The PDK used here is IHP SG13G2 with a modified .lib file: the timing, capacitance and power values were changed, while the .lef, .gds and wire RC files are unchanged. All results below are for the modified .lib, and differ from what the original PDK gives.

--- src/rtl/mem_port_arbiter.sv ---
// Arbitrates one synchronous single-port RAM between instruction fetch and data access.
// Optional fetch starvation guard is compiled in when MEM_PORT_ARB_STARVE_GUARD_EN is defined.
module mem_port_arbiter #(
   parameter int STARVE_LIMIT = 4
) (
   input  logic        clk,
   input  logic        reset,
   input  logic        if_req,
   input  logic [31:0] if_addr,
   output logic        if_gnt,
   output logic        if_rvalid,
   output logic [31:0] if_rdata,
   input  logic        d_req,
   input  logic        d_we,
   input  logic [31:0] d_addr,
   input  logic [31:0] d_wdata,
   output logic        d_gnt,
   output logic        d_rvalid,
   output logic [31:0] d_rdata,
   output logic        d_err,
   output logic [29:0] ram_addr,
   output logic        ram_we,
   output logic [31:0] ram_wdata,
   input  logic [31:0] ram_q,
   output logic [1:0]  dbg_owner_o
);

   // Handshake: a requester holds req/addr stable until it sees gnt in the same cycle;
   // read data returns one cycle after the grant, writes complete in the grant cycle.
   typedef enum logic [1:0] {
      OWN_NONE  = 2'd0,
      OWN_IF    = 2'd1,
      OWN_D_RD  = 2'd2,
      OWN_D_ERR = 2'd3
   } owner_e;

   owner_e owner_q, owner_d;
   logic   if_win;
   logic   d_win;
   logic   d_misaligned;
   logic   force_if;

   assign d_misaligned = (d_addr[1:0] != 2'b00);

`ifdef MEM_PORT_ARB_STARVE_GUARD_EN
   localparam logic [3:0] LIMIT = 4'(STARVE_LIMIT);

   logic [3:0] starve_q, starve_d;

   assign force_if = (starve_q == LIMIT);

   // Counts consecutive denied fetch cycles; any fetch grant or idle fetch clears it.
   always_comb begin
      starve_d = 4'd0;
      if (if_req && !if_win) begin
         starve_d = (starve_q == LIMIT) ? LIMIT : starve_q + 4'd1;
      end
   end

   always_ff @(posedge clk or posedge reset) begin
      if (reset) begin
         starve_q <= 4'd0;
      end else begin
         starve_q <= starve_d;
      end
   end

   logic unused_ok;
   assign unused_ok = ^if_addr[1:0];
`else
   assign force_if = 1'b0;

   logic unused_ok;
   assign unused_ok = ^{if_addr[1:0], 4'(STARVE_LIMIT)};
`endif

   assign if_win = !reset && if_req && (!d_req || force_if);
   assign d_win  = !reset && d_req && !(if_req && force_if);

   assign if_gnt = if_win;
   assign d_gnt  = d_win;

   always_comb begin
      ram_addr  = 30'd0;
      ram_we    = 1'b0;
      ram_wdata = 32'd0;
      if (if_win) begin
         ram_addr = if_addr[31:2];
      end else if (d_win) begin
         ram_addr  = d_addr[31:2];
         ram_we    = d_we && !d_misaligned;
         ram_wdata = d_wdata;
      end
   end

   // Owner records who the next cycle's ram_q belongs to; aligned writes expect no response.
   always_comb begin
      owner_d = OWN_NONE;
      if (if_win) begin
         owner_d = OWN_IF;
      end else if (d_win) begin
         if (d_misaligned) begin
            owner_d = OWN_D_ERR;
         end else if (!d_we) begin
            owner_d = OWN_D_RD;
         end
      end
   end

   always_ff @(posedge clk or posedge reset) begin
      if (reset) begin
         owner_q <= OWN_NONE;
      end else begin
         owner_q <= owner_d;
      end
   end

   assign if_rvalid   = (owner_q == OWN_IF);
   assign d_rvalid    = (owner_q == OWN_D_RD) || (owner_q == OWN_D_ERR);
   assign d_err       = (owner_q == OWN_D_ERR);
   assign if_rdata    = if_rvalid ? ram_q : 32'd0;
   assign d_rdata     = (owner_q == OWN_D_RD) ? ram_q : 32'd0;
   assign dbg_owner_o = owner_q;

endmodule

--- config.mk ---
export PLATFORM = ihp-sg13g2
export DESIGN_NAME = mem_port_arbiter
export DESIGN_NICKNAME = d
export VERILOG_FILES = /design/src/rtl/mem_port_arbiter.sv
export SDC_FILE = /design/constraint.sdc
export NUM_CORES = 1
export LEC_CHECK = 0
export BUFFER_PORTS_ARGS = -buffer_cell sg13g2_buf_2
export CORE_MARGIN = 18
export CORE_UTILIZATION = 30
export DETAILED_ROUTE_END_ITERATION = 12
export HOLD_SLACK_MARGIN = 0.1
export LIB_FILES = /design/modified/sg13g2_stdcell_typ_1p20V_25C.lib
export PLACE_DENSITY_LB_ADDON = 0.12
export RECOVER_POWER = 25
export SYNTH_ARGS = -nofsm -noshare
export SYNTH_HDL_FRONTEND = slang
export SYNTH_SLANG_ARGS = --single-unit
--- constraint.sdc ---
create_clock -name clk -period 1.19 [get_ports clk]
set_clock_uncertainty 0.1 [all_clocks]
set_input_delay 0.357 -clock clk [delete_from_list [all_inputs] [get_ports clk]]
set_output_delay 0.357 -clock clk [all_outputs]
set_load 0.01 [all_outputs]
--- ihp-sg13g2_excerpts/config.mk ---
# From ihp-sg13g2/config.mk (excerpt)
# A value set with ?= is a default, which the design's own settings replace.
export DONT_USE_CELLS += \
sg13g2_lgcp_1 \
sg13g2_sighold \
sg13g2_slgcp_1 \
sg13g2_dfrbp_2
export IO_PLACER_V ?= Metal2
export IO_PLACER_H ?= Metal3
export CORE_MARGIN ?= 17.5
export PLACE_DENSITY ?= 0.65
export MIN_ROUTING_LAYER    ?= Metal2
export MAX_ROUTING_LAYER    ?= Metal5
--- ihp-sg13g2_excerpts/tech.lef ---
# From ihp-sg13g2/lef/sg13g2_tech.lef (excerpt)
LAYER Metal2
  TYPE ROUTING ;
  DIRECTION VERTICAL ;
  PITCH 0.48 ;
  WIDTH 0.20 ;
END Metal2
LAYER Metal3
  TYPE ROUTING ;
  DIRECTION HORIZONTAL ;
  PITCH 0.42 ;
  WIDTH 0.20 ;
END Metal3
LAYER Metal4
  TYPE ROUTING ;
  DIRECTION VERTICAL ;
  PITCH 0.48 ;
  WIDTH 0.20 ;
END Metal4
LAYER Metal5
  TYPE ROUTING ;
  DIRECTION HORIZONTAL ;
  PITCH 0.42 ;
  WIDTH 0.20 ;
END Metal5
# From ihp-sg13g2/lef/sg13g2_stdcell.lef (excerpt)
SITE CoreSite
  CLASS CORE ;
  SIZE 0.48 BY 3.78 ;
END CoreSite
--- ihp-sg13g2_excerpts/setRC.tcl ---
# From ihp-sg13g2/setRC.tcl (excerpt)
# Resistance in kohm and capacitance in pF, per um of wire. Final timing uses extracted values instead.
set_layer_rc -layer Metal2 -resistance 2.53519E-03 -capacitance 1.69121E-04
set_layer_rc -layer Metal3 -resistance 1.54329E-03 -capacitance 1.82832E-04
set_layer_rc -layer Metal4 -resistance 6.31424E-04 -capacitance 1.66454E-04
set_layer_rc -layer Metal5 -resistance 6.84051E-04 -capacitance 8.57431E-05
set_wire_rc -signal -resistance 2.07259E-03 -capacitance 1.73072E-04
set_wire_rc -clock -resistance 2.48603E-03 -capacitance 1.44812E-04
--- ihp-sg13g2_excerpts/modified/cells.lib ---
/* Modified .lib (not the original IHP SG13G2 values) */
/* Excerpt of the modified library that the flow read. It holds, for a selection of cell families,
   the type with the most instances after synthesis (run 1). It also covers part of the worst setup
   path after synthesis (run 1). Delay tables are given for some arcs of that path, cut to the rows
   and columns near its slews and loads. Further tables are examples, with their first few index
   points only. Everything else is left out. */
/* /design/modified/sg13g2_stdcell_typ_1p20V_25C.lib (modified) */
library (sg13g2_stdcell_typ_1p20V_25C) {
  delay_model : table_lookup;
  capacitive_load_unit (1,pf);
  leakage_power_unit : "1pW";
  time_unit : "1ns";
  voltage_unit : "1V";
  input_threshold_pct_fall : 50;
  input_threshold_pct_rise : 50;
  nom_voltage : 1.2;
  output_threshold_pct_fall : 50;
  output_threshold_pct_rise : 50;
  slew_lower_threshold_pct_fall : 20;
  slew_lower_threshold_pct_rise : 20;
  slew_upper_threshold_pct_fall : 80;
  slew_upper_threshold_pct_rise : 80;
  power_lut_template (POWER_7x7ds1) {
    variable_1 : input_transition_time;
    variable_2 : total_output_net_capacitance;
  }
  lu_table_template (TIMING_DELAY_7x7ds1) {
    variable_1 : input_net_transition;
    variable_2 : total_output_net_capacitance;
  }
  cell (sg13g2_a21oi_1) {
    area : 9.072;
    cell_leakage_power : 89.2921;
    pin (Y) {
      direction : "output";
      function : "!((A1*A2)+B1)";
      timing () {
        related_pin : "A1";
        timing_sense : negative_unate;
        timing_type : combinational;
        cell_rise (TIMING_DELAY_7x7ds1) {
          index_1 ("0.0186, 0.0966, 0.174");
          index_2 ("0.001, 0.0234, 0.039");
          values ( \
            "0.0384664, 0.146536, 0.220364", \
            "0.0595712, 0.173153, 0.247328", \
            "0.071124, 0.195531, 0.270649" \
          );
        }
      }
    }
    pin (A1) {
      direction : "input";
      capacitance : 0.00235086;
    }
    pin (A2) {
      direction : "input";
      capacitance : 0.0023786;
    }
    pin (B1) {
      direction : "input";
      capacitance : 0.00224507;
    }
  }
  cell (sg13g2_and2_1) {
    area : 9.072;
    cell_leakage_power : 89.4465;
    pin (X) {
      direction : "output";
      function : "(A*B)";
      timing () {
        related_pin : "A";
        timing_sense : positive_unate;
        timing_type : combinational;
        cell_rise (TIMING_DELAY_7x7ds1) {
          index_1 ("0.0186, 0.0966");
          index_2 ("0.001, 0.0234, 0.039");
          values ( \
            "0.0563529, 0.11482, 0.151967", \
            "0.0837141, 0.143008, 0.180091" \
          );
        }
      }
      internal_power () {
        related_pin : "B";
        rise_power (POWER_7x7ds1) {
          index_1 ("0.0186, 0.0966, 0.174");
          index_2 ("0.001, 0.0234");
          values ( \
            "0.00929715, 0.00977599", \
            "0.00900383, 0.00943248", \
            "0.00895039, 0.00930771" \
          );
        }
      }
    }
    pin (A) {
      direction : "input";
      capacitance : 0.0021866;
    }
    pin (B) {
      direction : "input";
      capacitance : 0.00218106;
    }
  }
  cell (sg13g2_buf_1) {
    area : 7.2576;
    cell_leakage_power : 109.214;
    pin (X) {
      direction : "output";
      function : "A";
    }
    pin (A) {
      direction : "input";
      capacitance : 0.00203705;
    }
  }
  cell (sg13g2_buf_16) {
    area : 45.36;
    pin (X) {
      direction : "output";
      function : "A";
      timing () {
        related_pin : "A";
        timing_sense : positive_unate;
        timing_type : combinational;
        cell_fall (TIMING_DELAY_7x7ds1) {
          index_1 ("0.0186, 0.0966");
          index_2 ("0.001, 0.3744");
          values ( \
            "0.0473422, 0.09717", \
            "0.0751177, 0.125916" \
          );
        }
      }
    }
    pin (A) {
      direction : "input";
      capacitance : 0.0153449;
    }
  }
  cell (sg13g2_buf_4) {
    area : 14.5152;
    pin (X) {
      direction : "output";
      function : "A";
      timing () {
        related_pin : "A";
        timing_sense : positive_unate;
        timing_type : combinational;
        cell_fall (TIMING_DELAY_7x7ds1) {
          index_1 ("0.0186, 0.0966");
          index_2 ("0.001, 0.0936, 0.156");
          values ( \
            "0.0468334, 0.0949845, 0.121544", \
            "0.0748838, 0.123791, 0.150469" \
          );
        }
      }
    }
    pin (A) {
      direction : "input";
      capacitance : 0.00333193;
    }
  }
  cell (sg13g2_buf_8) {
    area : 23.5872;
    pin (X) {
      direction : "output";
      function : "A";
      timing () {
        related_pin : "A";
        timing_sense : positive_unate;
        timing_type : combinational;
        cell_fall (TIMING_DELAY_7x7ds1) {
          index_1 ("0.0186, 0.0966, 0.174");
          index_2 ("0.001, 0.1872, 0.312");
          values ( \
            "0.0472806, 0.096438, 0.123227", \
            "0.0751485, 0.125213, 0.152047", \
            "0.0937028, 0.145391, 0.172235" \
          );
        }
      }
    }
    pin (A) {
      direction : "input";
      capacitance : 0.0077092;
    }
  }
  cell (sg13g2_dfrbpq_1) {
    area : 48.9888;
    cell_leakage_power : 265.468;
    pin (Q) {
      direction : "output";
      function : "IQ";
      timing () {
        related_pin : "CLK";
        timing_sense : non_unate;
        timing_type : rising_edge;
        cell_rise (TIMING_DELAY_7x7ds1) {
          index_1 ("0.0186, 0.0966");
          index_2 ("0.001, 0.0234");
          values ( \
            "0.107855, 0.152874", \
            "0.133779, 0.179194" \
          );
        }
      }
    }
    pin (CLK) {
      direction : "input";
      capacitance : 0.00218805;
    }
    pin (D) {
      direction : "input";
      capacitance : 0.0011215;
    }
    pin (RESET_B) {
      direction : "input";
      capacitance : 0.00401846;
    }
    ff (IQ,IQN) {
      clear : "RESET_B'";
      clocked_on : "CLK";
      next_state : "D";
    }
  }
  cell (sg13g2_inv_2) {
    area : 7.2576;
    cell_leakage_power : 76.8332;
    pin (Y) {
      direction : "output";
      function : "!(A)";
      timing () {
        related_pin : "A";
        timing_sense : negative_unate;
        timing_type : combinational;
        cell_rise (TIMING_DELAY_7x7ds1) {
          index_1 ("0.0186, 0.0966");
          index_2 ("0.001, 0.0468, 0.078");
          values ( \
            "0.0143054, 0.0674417, 0.102039", \
            "0.0269308, 0.101373, 0.137358" \
          );
        }
      }
    }
    pin (A) {
      direction : "input";
      capacitance : 0.00431291;
    }
  }
  cell (sg13g2_nand3b_1) {
    area : 12.7008;
    cell_leakage_power : 84.7501;
    pin (Y) {
      direction : "output";
      function : "!(!A_N*B*C)";
      timing () {
        related_pin : "A_N";
        timing_sense : positive_unate;
        timing_type : combinational;
        cell_rise (TIMING_DELAY_7x7ds1) {
          index_1 ("0.0186, 0.0966, 0.174");
          index_2 ("0.001, 0.0234, 0.039");
          values ( \
            "0.0395337, 0.08604, 0.117239", \
            "0.0636098, 0.110572, 0.141876", \
            "0.0788998, 0.12618, 0.157526" \
          );
        }
      }
      internal_power () {
        related_pin : "C";
        rise_power (POWER_7x7ds1) {
          index_1 ("0.0186, 0.0966");
          index_2 ("0.001, 0.0234");
          values ( \
            "0.00274159, 0.00276067", \
            "0.00251241, 0.00264425" \
          );
        }
      }
    }
    pin (A_N) {
      direction : "input";
      capacitance : 0.00244482;
    }
    pin (B) {
      direction : "input";
      capacitance : 0.0032704;
    }
    pin (C) {
      direction : "input";
      capacitance : 0.00328882;
    }
  }
  cell (sg13g2_nor2b_1) {
    area : 9.072;
    cell_leakage_power : 93.7858;
    pin (Y) {
      direction : "output";
      function : "!(A+!B_N)";
      timing () {
        related_pin : "A";
        timing_sense : negative_unate;
        timing_type : combinational;
        cell_rise (TIMING_DELAY_7x7ds1) {
          index_1 ("0.0186, 0.0966");
          index_2 ("0.001, 0.0234");
          values ( \
            "0.024019, 0.1143", \
            "0.0396128, 0.138285" \
          );
        }
      }
    }
    pin (A) {
      direction : "input";
      capacitance : 0.00225108;
    }
    pin (B_N) {
      direction : "input";
      capacitance : 0.00174477;
    }
  }
  cell (sg13g2_o21ai_1) {
    area : 9.072;
    cell_leakage_power : 88.648;
    pin (Y) {
      direction : "output";
      function : "!((A1+A2)*B1)";
      timing () {
        related_pin : "A1";
        timing_sense : negative_unate;
        timing_type : combinational;
        cell_rise (TIMING_DELAY_7x7ds1) {
          index_1 ("0.0186, 0.0966, 0.174");
          index_2 ("0.001, 0.0234");
          values ( \
            "0.0668415, 0.223627", \
            "0.0953483, 0.256032", \
            "0.113884, 0.283765" \
          );
        }
      }
      internal_power () {
        related_pin : "B1";
        rise_power (POWER_7x7ds1) {
          index_1 ("0.0186, 0.0966");
          index_2 ("0.001, 0.0234");
          values ( \
            "0.00105295, 0.00137225", \
            "0.00095759, 0.0012255" \
          );
        }
      }
    }
    pin (A1) {
      direction : "input";
      capacitance : 0.00350641;
    }
    pin (A2) {
      direction : "input";
      capacitance : 0.00347422;
    }
    pin (B1) {
      direction : "input";
      capacitance : 0.00333802;
    }
  }
  cell (sg13g2_or2_1) {
    area : 9.072;
    cell_leakage_power : 68.937;
    pin (X) {
      direction : "output";
      function : "(A+B)";
      timing () {
        related_pin : "A";
        timing_sense : positive_unate;
        timing_type : combinational;
        cell_fall (TIMING_DELAY_7x7ds1) {
          index_1 ("0.0186, 0.0966");
          index_2 ("0.001, 0.0234");
          values ( \
            "0.0927283, 0.157376", \
            "0.122088, 0.187558" \
          );
        }
      }
    }
    pin (A) {
      direction : "input";
      capacitance : 0.00192563;
    }
    pin (B) {
      direction : "input";
      capacitance : 0.00179175;
    }
  }
}
Results with the modified .lib:
* Word-level counts from Yosys, hierarchy flattened
Cells that the tools add are included.
Storage, ports and cells: register bits after elaboration 2, output and inout port bits 134, logic and storage cells 25
Cells by class: equal/unequal tests 3, mux-type cells 12, reductions and logical operators 9
Operator list (count):
- two-way mux 32 bit | 4
- two-way mux 30 bit | 2
- two-way mux 2 bit | 4
- == test 2 bit (second input constant) | 2
- logical AND 1 bit | 4
- zero test 1 bit | 3
- == test 2 x 1 -> 1 bit (second input constant) | 1
- two-way mux 1 bit | 2
- nonzero test 2 bit | 1
- logical OR 1 bit | 1

* Longest topological paths before layout
Gate-level depths: netlist (run 1).
word-level depth 5, depth in mapped cells 5, gate-level depth less buffers 3

* Least setup slack after synthesis (run 1)
OpenSTA, ideal clock, no wires.
path kind input to output, from input port reset, to output port ram_addr[0], arrival 0.761 ns, data required time 0.733 ns, setup slack -0.028 ns, stages 5, cells stage by stage buf_8 -> or2_1 -> buf_4 -> buf_16 -> o21ai_1
Between the ends: longest elaborated chain between the ends 4
Ends and longest elaborated chain:
- start: declaration | line 7 | input logic reset,
- zero test 1 bit (no source line) (*)
- logical AND 1 bit, on equally long branches | line 78, 77
- two-way mux 30 bit / logical AND 1 bit (equally long branches) | line 89, 77
- two-way mux 30 bit (*) | line 87 | if (if_win) begin
- end: declaration | line 21 | output logic [29:0] ram_addr,
Every way passes the cells marked *; elsewhere a longest branch is shown, timed or not.

* Worst setup path after layout (run 1)
from input port d_req, to output port ram_addr[29]
Between the ends: longest elaborated chain between the ends 3
Ends and longest elaborated chain:
- start: declaration | line 13 | input logic d_req,
- logical AND 1 bit / zero test 1 bit (equally long branches) | line 78, 77
- two-way mux 30 bit / logical AND 1 bit (equally long branches) | line 89, 77
- two-way mux 30 bit (*) | line 87
Marked as above.

* The excerpt's cells in the synthesized netlist (run 1)
Cells by type:
- and2_1 | count 97, area of all instances 880.0 um^2
- o21ai_1 | count 31, area of all instances 281.2 um^2
- nand3b_1 | count 30, area of all instances 381.0 um^2
- buf_1 | count 18, area of all instances 130.6 um^2
- buf_16 | count 3, area of all instances 136.1 um^2
- dfrbpq_1 | count 2, area of all instances 98.0 um^2
- buf_4 | count 2, area of all instances 29.0 um^2
- a21oi_1 | count 2, area of all instances 18.1 um^2
- nor2b_1 | count 2, area of all instances 18.1 um^2
- buf_8 | count 1, area of all instances 23.6 um^2
- or2_1 | count 1, area of all instances 9.1 um^2
- inv_2 | count 1, area of all instances 7.3 um^2
- other types (6) | count 40, area of all instances 304.8 um^2
- all cells | count 230, area of all instances 2317.0 um^2

* Slew, load and delay along the worst setup path after synthesis (run 1)
OpenSTA, ideal clock, no wires.
Launch: path kind input to output, input arrival 0.3570 ns
Arc by arc:
- buf_8 | timing arc A -> X, transitions fall -> fall, input transition 0.0000 ns, output load 0.0176 pF, arc delay 0.0450 ns
- or2_1 | timing arc A -> X, transitions fall -> fall, input transition 0.0162 ns, output load 0.0032 pF, arc delay 0.0982 ns
- buf_4 | timing arc A -> X, transitions fall -> fall, input transition 0.0285 ns, output load 0.0453 pF, arc delay 0.0735 ns
- buf_16 | timing arc A -> X, transitions fall -> fall, input transition 0.0366 ns, output load 0.0341 pF, arc delay 0.0582 ns
- o21ai_1 | timing arc A1 -> Y, transitions fall -> rise, input transition 0.0172 ns, output load 0.0100 pF, arc delay 0.1293 ns
End of the path: arrival 0.7611 ns, data required time 0.7330 ns, setup slack -0.0281 ns

Results with the modified .lib:
==> results.tsv, run 1 <==
stage	metric	value	unit
worst_setup_path	crit_chain	buf_16, or2_1, buf_4, buf_2, o21ai_1, buf_2	
run_status	outcome	complete, but fails checks	
global_routing	first_global_vias	2492	
global_routing	grt_max_degree	9	
synthesis	netlist_instances	230	
sta	max_freq	792.0	MHz
clock_tree	h-tree-depth	1	
worst_setup_path	arrival	810	ps
clock_tree	clock_sinks	2	
sta	setup_ws	-72.62	ps
synthesis	synthTopCellsByCount	and2_1, o21ai_1, nand2_1, nand3b_1, buf_1	
power_and_ir_drop	power.share.clock	13.3	%
drt	vias	2411	
global_routing	grtUsagemetal4	0	%
synthesis	synth_cell_types	18	
global_routing	use_metal2	28.34	%
global_routing	grt_busiest_layer	Metal2	
placement	place_congestion	0.6404	
worst_setup_path	cp_slowest_cell	or2_1	
worst_setup_path	critPathLaunchType	input pin	
floorplanning	dieArea	15350	µm²
placement	dpl.hpwl	11.71	mm
placement	port_buffers	264	
drt	routed_wl	13.30	mm
sta	grt_setup_unrepaired	true	
floorplanning	core	7595	µm²
final_layout	largest_register_ffs	2	
clock_tree	ctsHoldBuffers	0	
global_routing	grt_pass1_wl	18.84	mm
clock_tree	cts_tree	done	
final_layout	drive_gt1_share	54.92	%
power_and_ir_drop	power.density	145.6	nW/µm²
power_and_ir_drop	pwr-share-comb	78.0	%
floorplanning	ios	267	
synthesis	synth-seq-cells	2	
drt	final_antenna_net_count	0	
power_and_ir_drop	swShare	38.50	%
worst_setup_path	endpoint_kind	primary output	
global_routing	grt.overflow.total	0	
run_status	failed_checks	setup timing	
final_layout	nets	663	
floorplanning	taps	0	
power_and_ir_drop	ir_drop	0.001464	V
clock_tree	cts.clk_slew.worst_paths	20	ps
synthesis	syn_area_per_cell	10.07	µm²
worst_setup_path	path_max_fanout	5	
sta	min_period_over_period	106.1	%
synthesis	ys_seq_area_share	4.229	%
global_routing	use_metal3	17.77	%
sta	worst_pin_slew	98.63	ps
clock_tree	cts_made_buffers	3	
drt	drt-initial-drc-count	174	
worst_hold_path	hp-class	in2reg	
sta	hold_viol	0	
sta	slew_headroom	96.07	%
drt	wl_per_cell	25.20	µm
final_layout	antenna_cells	0	
global_routing	grt_util_all_layers	11.19	%
floorplanning	fp-row-count	23	
synthesis	netlist_area	2317	µm²
power_and_ir_drop	power_frac_seq	8.7	%
global_routing	grt_antenna_before_repair	0	
run	drv_cap	0	
synthesis	synth_ff_type	dfrbpq_1	
synthesis	synth.area.top_cells	and2_1, nand3b_1, o21ai_1, nand2_1, buf_16	
synthesis	synth_top_cell_area_share	37.98	%
drt	vias_per_cell	4.566	
synthesis	yosysMostFrequentCell	and2_1	
floorplanning	initial_core_util	30.51	%
power_and_ir_drop	switching_power	0.2916	mW
worst_setup_path	crit_top_cell	buf_2	
worst_setup_path	worstSetupPathType	in2out	
sta	fin_crit	1263	ps
sta	slew_viol_final	0	
sta	fanout_violations	0	
clock_tree	clockBufferDepth	2	
power_and_ir_drop	p_int	0.4657	mW
sta	whs	251.3	ps
worst_setup_path	critPathMaxStageDelay	110	ps
floorplanning	die_w	123.9	µm
final_layout	fillCellCount	436	
clock_tree	cts_root_buf	buf_4	
floorplanning	die_y	123.9	µm
final_layout	areaGrowthSynthToFinish	124.6	%
synthesis	syn-num-nets	363	
power_and_ir_drop	power.total	0.7574	mW
sta	setup_viol	64	
worst_setup_path	worstPathRequired	730	ps
power_and_ir_drop	p_leak	148.3	nW
synthesis	yosys.area.top_type	and2_1	
drt	drtPass1Iterations	4	
drt	drc	0	
synthesis	ys_warn_count	1	
[cells by family (layout without fill, tap and decap cells)]
| family | count (synthesis) | in the layout | share of synthesized area [%] |
|---|---|---|---|
| AO/OA/AOI/OAI | 33 | 33 | 12.92 |
| buffers and inverters | 30 | 328 | 15.90 |
| flip-flops | 2 | 2 | 4.229 |
| AND/OR/NAND/NOR | 165 | 165 | 66.95 |
[cell usage in the layout (no fill, tap or decap), drive strengths merged, types with 30 or more instances in the layout]
cell type and n:
nand3b 30, and2 97, nand2 30, o21ai 31
buf 326
[power by group through the flow]
stage                     clock network (mW)  logic [mW]  registers, mW
after CTS                              0.104       0.578         0.0661
after floorplan                            0       0.253         0.0668
after global placement                     0       0.533         0.0662
after detailed placement                   0       0.541         0.0664
final                                  0.101       0.591         0.0660
after global routing                   0.110       0.641         0.0665
[area by class of cell]
| type | count | area, µm² | share of cell area [%] |
|---|---|---|---|
| Clock buffer | 3 | 43.55 | 0.8368 |
| Inverter | 2 | 23.59 | 0.4533 |
| Multi-Input combinational cell | 198 | 1862 | 35.77 |
| Sequential cell | 2 | 97.98 | 1.883 |
| Timing Repair Buffer | 323 | 3177 | 61.05 |
[path summary, 6_finish.rpt]
| check | start | to | slack, ps | cells past startpoint |
|---|---|---|---|---|
| worst max-delay path | d_req | ram_addr[29] | -70 | 6 |
| max in group asynchronous | reset | dbg_owner_o[0] | 550 | 4 |
| worst min-delay path | d_we | dbg_owner_o[1] | 250 | 2 |
| min in group asynchronous | reset | dbg_owner_o[1] | 430 | 4 |
[routing by layer]
| metal | wire [µm] | vias to the layer above | part of all wire, % |
|---|---|---|---|
| Metal1 | - | 1328 | - |
| Metal2 | 7088 | 1048 | 53 |
| Metal3 | 5990 | 35 | 45 |
| Metal4 | 223 | 0 | 1.7 |
| Metal5 | 0 | - | 0 |
[timing repair]
item / 4_1_cts / 5_1_grt
gates cloned: 0 / 0
endpoints found under the setup margin: 62 / 103
setup buffers: 14 / 0
resized for setup: 23 / 17
pin swaps: 34 / 2
[worst max-delay path, delay by kind of cell]
kind / cells / cell delay [ps]
compound gates: 1 / 90
simple gates: 1 / 110
buf+inv: 4 / 250
[stage by stage]
stage	instance area, µm²	util, %	TNS [ps]	setup WS [ps]	instances
3_5_place_dp	4806	63.28	-3627	-84.07	513
4_1_cts	5153	67.85	-3004	-78.10	530
3_3_place_gp	4806	63.28	-3266	-81.89	513
2_1_floorplan	2357	-	-562.9	-18.76	230
5_1_grt	5204	68.51	-5801	-125.3	528
6_report	5204	68.51	-3045	-72.62	528
No activity file was read; power rests on OpenSTA's default activity.
==> inputs of run 2 (changes only) <==
- CORE_ASPECT_RATIO: default -> 0.75
Results with the modified .lib:
==> results.tsv, run 2 (synthesis gave the netlist of run 1 again) <==
stage	metric	value	unit	change
run_status	outcome	complete, but fails checks		
run_status	failed_checks	setup timing		
placement	port_buffers	264		unchanged
floorplanning	dieArea	15410	µm²	+0.43%
global_routing	grt_pass1_wl	18.74	mm	-0.50%
clock_tree	cts_root_buf	buf_4		
worst_setup_path	path_max_fanout	8		+3
floorplanning	die_w	137.5	µm	+11%
floorplanning	die_y	112.1	µm	-9.5%
sta	hold_viol	0		unchanged
final_layout	antenna_cells	0		unchanged
global_routing	grt_util_all_layers	10.98	%	-0.21 points
global_routing	grt_antenna_before_repair	0		unchanged
worst_setup_path	crit_chain	buf_16, or2_1, buf_8, buf_16, o21ai_1, buf_2		
worst_hold_path	min_to	dbg_owner_o[1]		
final_layout	layout_common_cells	buf_2, and2_1, o21ai_1, nand2_1, nand3b_1		
sta	min_period_over_period	107.6	%	+1.5 points
worst_setup_path	endpoint_kind	primary output		
worst_setup_path	crit_top_cell	buf_16		
drt	final_antenna_net_count	0		unchanged
drt	wl_per_cell	25.69	µm	+2.0%
final_layout	utilization	70.78	%	+2.3 points
drt	routed_wl	13.34	mm	+0.24%
floorplanning	fp-row-count	19		-17%
sta	fin_crit	1280	ps	+17.51 ps
worst_setup_path	worstPathRequired	730	ps	about the same
clock_tree	clock_sinks	2		unchanged
global_routing	first_global_vias	2402		-3.6%
power_and_ir_drop	power.density	146.5	nW/µm²	+0.65%
global_routing	grt.overflow.total	0		unchanged
global_routing	grt_max_degree	9		unchanged
drt	vias_per_cell	4.603		+0.81%
clock_tree	cts.clk_slew.worst_paths	20	ps	about the same
final_layout	final_common_cell	buf_2		
clock_tree	cts_tree	done		
sta	grt_setup_unrepaired	true		
worst_setup_path	critPathMaxStageDelay	110	ps	about the same
worst_setup_path	critPathLaunchType	input pin		
drt	drtPass1Iterations	4		unchanged
worst_setup_path	path_delay_family	buffers and inverters		
drt	vias	2389		-0.91%
worst_setup_path	crit_start	d_req		
drt	drt-initial-drc-count	75		-57%
sta	max_freq	781.2	MHz	-1.4%
run	drv_cap	0		unchanged
power_and_ir_drop	ir_drop	0.002165	V	+48%
worst_setup_path	worst-path-stages	6		unchanged
worst_setup_path	arrival	820	ps	about the same
placement	dpl.hpwl	11.94	mm	+2.0%
worst_hold_path	hold_start	d_we		
clock_tree	h-tree-depth	1		unchanged
drt	drc	0		unchanged
sta	slew_headroom	96.16	%	about the same
sta	setup_ws	-90.13	ps	-17.51 ps
clock_tree	clockBufferDepth	2		unchanged
sta	whs	251.1	ps	-0.2740 ps
final_layout	largest_register_ffs	2		unchanged
floorplanning	taps	0		unchanged
final_layout	fillCellCount	412		-5.5%
final_layout	nets	654		-1.4%
worst_setup_path	path_buf_inv	4		unchanged
sta	slew_viol_final	0		unchanged
floorplanning	initial_core_util	32.01	%	+1.5 points
sta	fin_setup_tns	-3049	ps	-3.860 ps
sta	fanout_violations	0		unchanged
power_and_ir_drop	p_leak	135.7	nW	-8.5%
clock_tree	cts_made_buffers	3		unchanged
clock_tree	ctsHoldBuffers	0		unchanged
floorplanning	ios	267		unchanged
final_layout	areaGrowthSynthToFinish	121.1	%	
worst_setup_path	worstSetupPathType	in2out		
placement	dpl_worst_slack	-112.4	ps	-28.30 ps
sta	setup_viol	57		-11%
floorplanning	core	7239	µm²	-4.7%
final_layout	drive_gt1_share	57.42	%	+2.5 points
sta	worst_pin_slew	96.34	ps	-2.289 ps
worst_hold_path	hp-class	in2reg		
placement	place_congestion	0.6402		about the same
worst_hold_path	hold_path_depth	2		unchanged
worst_setup_path	cp_slowest_cell	or2_1		
-- run 2: changes by cell type in the layout (fill, tap and decap cells not counted), sizes merged --
| cell | before | now |
|---|---|---|
| buf | 326 | 317 |
-- run 2: layout make-up --
class | instances | area, µm² | share of cell area [%]
clock buffers | 3 | 43.55 | 0.8499
repair buffers | 314 | 3108 | 60.66
flip-flops and latches | 2 | 97.98 | 1.912
multi-input cells | 198 | 1858 | 36.26
inverters | 2 | 16.33 | 0.3187
-- run 2: report_power, final --
| part | internal, mW | switching (mW) |
|---|---|---|
| clock | 0.0756 | 0.0237 |
| combinational | 0.323 | 0.262 |
| sequential | 0.0640 | 0.00244 |
-- run 2: metrics by stage --
stage / instance area (µm²) / total power [mW] / cells
2_1_floorplan: 2357 / 0.3195 / 230
3_3_place_gp: 4788 / 0.5979 / 510
3_5_place_dp: 4788 / 0.6070 / 510
4_1_cts: 5055 / 0.7410 / 519
5_1_grt: 5124 / 0.8096 / 519
6_report: 5124 / 0.7507 / 519
-- run 2: timing repair --
item                       CTS  global route
pin swaps                    3             6
setup buffers                6             0
setup endpoints to repair   62            99
gates resized for setup     23            12
-- run 2: worst max path at each step --
stage                     slack, ps           end
after floorplan                 -20   ram_addr[0]
after global placement         -100   ram_addr[3]
after detailed placement       -110   ram_addr[7]
after CTS                       -90  ram_addr[13]
after global routing           -130  ram_addr[27]
final                           -90  ram_addr[27]
-- run 2: routing by layer --
metal,GRT usage [%],routed length (µm)
Metal5,0,0
Metal4,0,56
Metal3,16.98,5864
Metal2,28.65,7414
==> inputs of run 3 (changes only) <==
- CTS_CLUSTER_SIZE: default -> 6
- MAX_ROUTING_LAYER: default -> Metal4
Results with the modified .lib:
==> results.tsv, run 3 (synthesis gave the netlist of run 1 again) <==
stage	metric	value	unit	change
sta	setup_ws	-87.63	ps	+2.502 ps
run_status	outcome	complete, but fails checks		
worst_setup_path	cp_slowest_cell	or2_1		
clock_tree	cts.clk_slew.worst_paths	20	ps	about the same
floorplanning	core	7239	µm²	unchanged
clock_tree	clockBufferDepth	2		unchanged
worst_setup_path	worst-path-stages	6		unchanged
power_and_ir_drop	p_leak	135.7	nW	unchanged
final_layout	nets	654		unchanged
worst_setup_path	path_max_fanout	8		unchanged
sta	max_freq	782.7	MHz	+0.20%
placement	dpl_worst_slack	-112.4	ps	unchanged
global_routing	first_global_vias	2421		+0.79%
drt	vias_per_cell	4.667		+1.4%
final_layout	areaGrowthSynthToFinish	121.1	%	unchanged
clock_tree	h-tree-depth	1		unchanged
sta	fin_setup_tns	-3084	ps	-35.19 ps
global_routing	grt.overflow.total	0		unchanged
floorplanning	die_y	112.1	µm	unchanged
drt	vias	2422		+1.4%
drt	drc	0		unchanged
floorplanning	initial_core_util	32.01	%	unchanged
power_and_ir_drop	power.density	146.6	nW/µm²	about the same
worst_setup_path	critPathLaunchType	input pin		
final_layout	antenna_cells	0		unchanged
floorplanning	fp-row-count	19		unchanged
worst_setup_path	path_delay_family	buffers and inverters		
worst_setup_path	arrival	820	ps	about the same
sta	grt_setup_unrepaired	true		
final_layout	utilization	70.78	%	unchanged
worst_setup_path	worstPathRequired	730	ps	about the same
run	drv_cap	0		unchanged
sta	min_period_over_period	107.4	%	-0.21 points
drt	routed_wl	13.34	mm	about the same
worst_setup_path	path_buf_inv	4		unchanged
sta	fin_crit	1278	ps	-2.502 ps
drt	final_antenna_net_count	0		unchanged
worst_setup_path	critPathMaxStageDelay	110	ps	about the same
worst_setup_path	crit_start	d_req		
sta	worst_pin_slew	94.72	ps	-1.614 ps
worst_hold_path	hp-class	in2reg		
global_routing	grt_util_all_layers	15.42	%	+4.4 points
placement	dpl.hpwl	11.94	mm	unchanged
sta	slew_viol_final	0		unchanged
floorplanning	ios	267		unchanged
floorplanning	taps	0		unchanged
worst_setup_path	crit_chain	buf_16, or2_1, buf_8, buf_16, o21ai_1, buf_2		
sta	slew_headroom	96.22	%	about the same
worst_setup_path	worstSetupPathType	in2out		
clock_tree	clock_sinks	2		unchanged
final_layout	fin_area	5124	µm²	unchanged
floorplanning	die_w	137.5	µm	unchanged
placement	place_congestion	0.8103		+27%
final_layout	drive_gt1_share	57.42	%	unchanged
drt	drt-initial-drc-count	97		+29%
sta	fanout_violations	0		unchanged
placement	port_buffers	264		unchanged
global_routing	grt_antenna_before_repair	0		unchanged
global_routing	grt_max_degree	9		unchanged
worst_setup_path	crit_top_cell	buf_16		
final_layout	layout_common_cells	buf_2, and2_1, o21ai_1, nand2_1, nand3b_1		
final_layout	largest_register_ffs	2		unchanged
sta	setup_viol	57		unchanged
final_layout	final_common_cell	buf_2		
floorplanning	dieArea	15410	µm²	unchanged
clock_tree	cts_root_buf	buf_4		
power_and_ir_drop	power.total	0.7511	mW	about the same
drt	drtPass1Iterations	5		+1
run_status	failed_checks	setup timing		
clock_tree	cts_made_buffers	3		unchanged
sta	hold_viol	0		unchanged
placement	placed_area	4788	µm²	unchanged
worst_setup_path	endpoint_kind	primary output		
global_routing	grt_pass1_wl	18.79	mm	+0.27%
worst_setup_path	crit_path_end	ram_addr[27]		
drt	wl_per_cell	25.70	µm	about the same
clock_tree	cts_tree	done		
power_and_ir_drop	ir_drop	0.002169	V	+0.17%
[run 3: cell counts in the layout (fill, tap and decap cells not counted)]
No cell type changed its count.
[run 3: power by group]
group | internal, mW | switching, mW
Combinational | 0.323 | 0.262
Clock | 0.0756 | 0.0237
Sequential | 0.0640 | 0.00243
Total | 0.463 | 0.288
[run 3: final cells by class]
cell class | count | area [µm²]
repair buffers | 314 | 3108
flip-flops and latches | 2 | 97.98
multi-input cells | 198 | 1858
clock buffers | 3 | 43.55
inverters | 2 | 16.33
fillers | 412 | 2116
[run 3: worst min-delay path by stage]
stage | from | slack (ps) | endpoint | cells past startpoint
6_report | d_we | 250 | dbg_owner_o[1] | 2
5_1_grt | d_we | 250 | dbg_owner_o[1] | 2
4_1_cts | d_we | 250 | dbg_owner_o[1] | 2
3_5_place_dp | d_we | 360 | dbg_owner_o[1] | 2
3_3_place_gp | d_we | 360 | dbg_owner_o[1] | 2
2_1_floorplan | d_we | 310 | dbg_owner_o[1] | 1
[run 3: stage by stage]
| stage | hold WS [ps] | cells |
|---|---|---|
| 2_1_floorplan | 308.8 | 230 |
| 3_3_place_gp | 360.3 | 510 |
| 3_5_place_dp | 363.9 | 510 |
| 4_1_cts | 251.9 | 519 |
| 5_1_grt | 252.5 | 519 |
| 6_report | 252.1 | 519 |
[run 3: timing repair]
| action | CTS | global route |
|---|---|---|
| pin swaps | 3 | 6 |
| setup endpoints to repair | 62 | 99 |
| gates resized for setup | 23 | 12 |
| setup buffers | 6 | 0 |
| hold buffers | 0 | 0 |
[run 3: metal layers]
metal / GRT usage (%) / routed length, µm
Metal5: - / 0
Metal4: 0 / 57
Metal3: 16.94 / 5900
Metal2: 28.74 / 7381
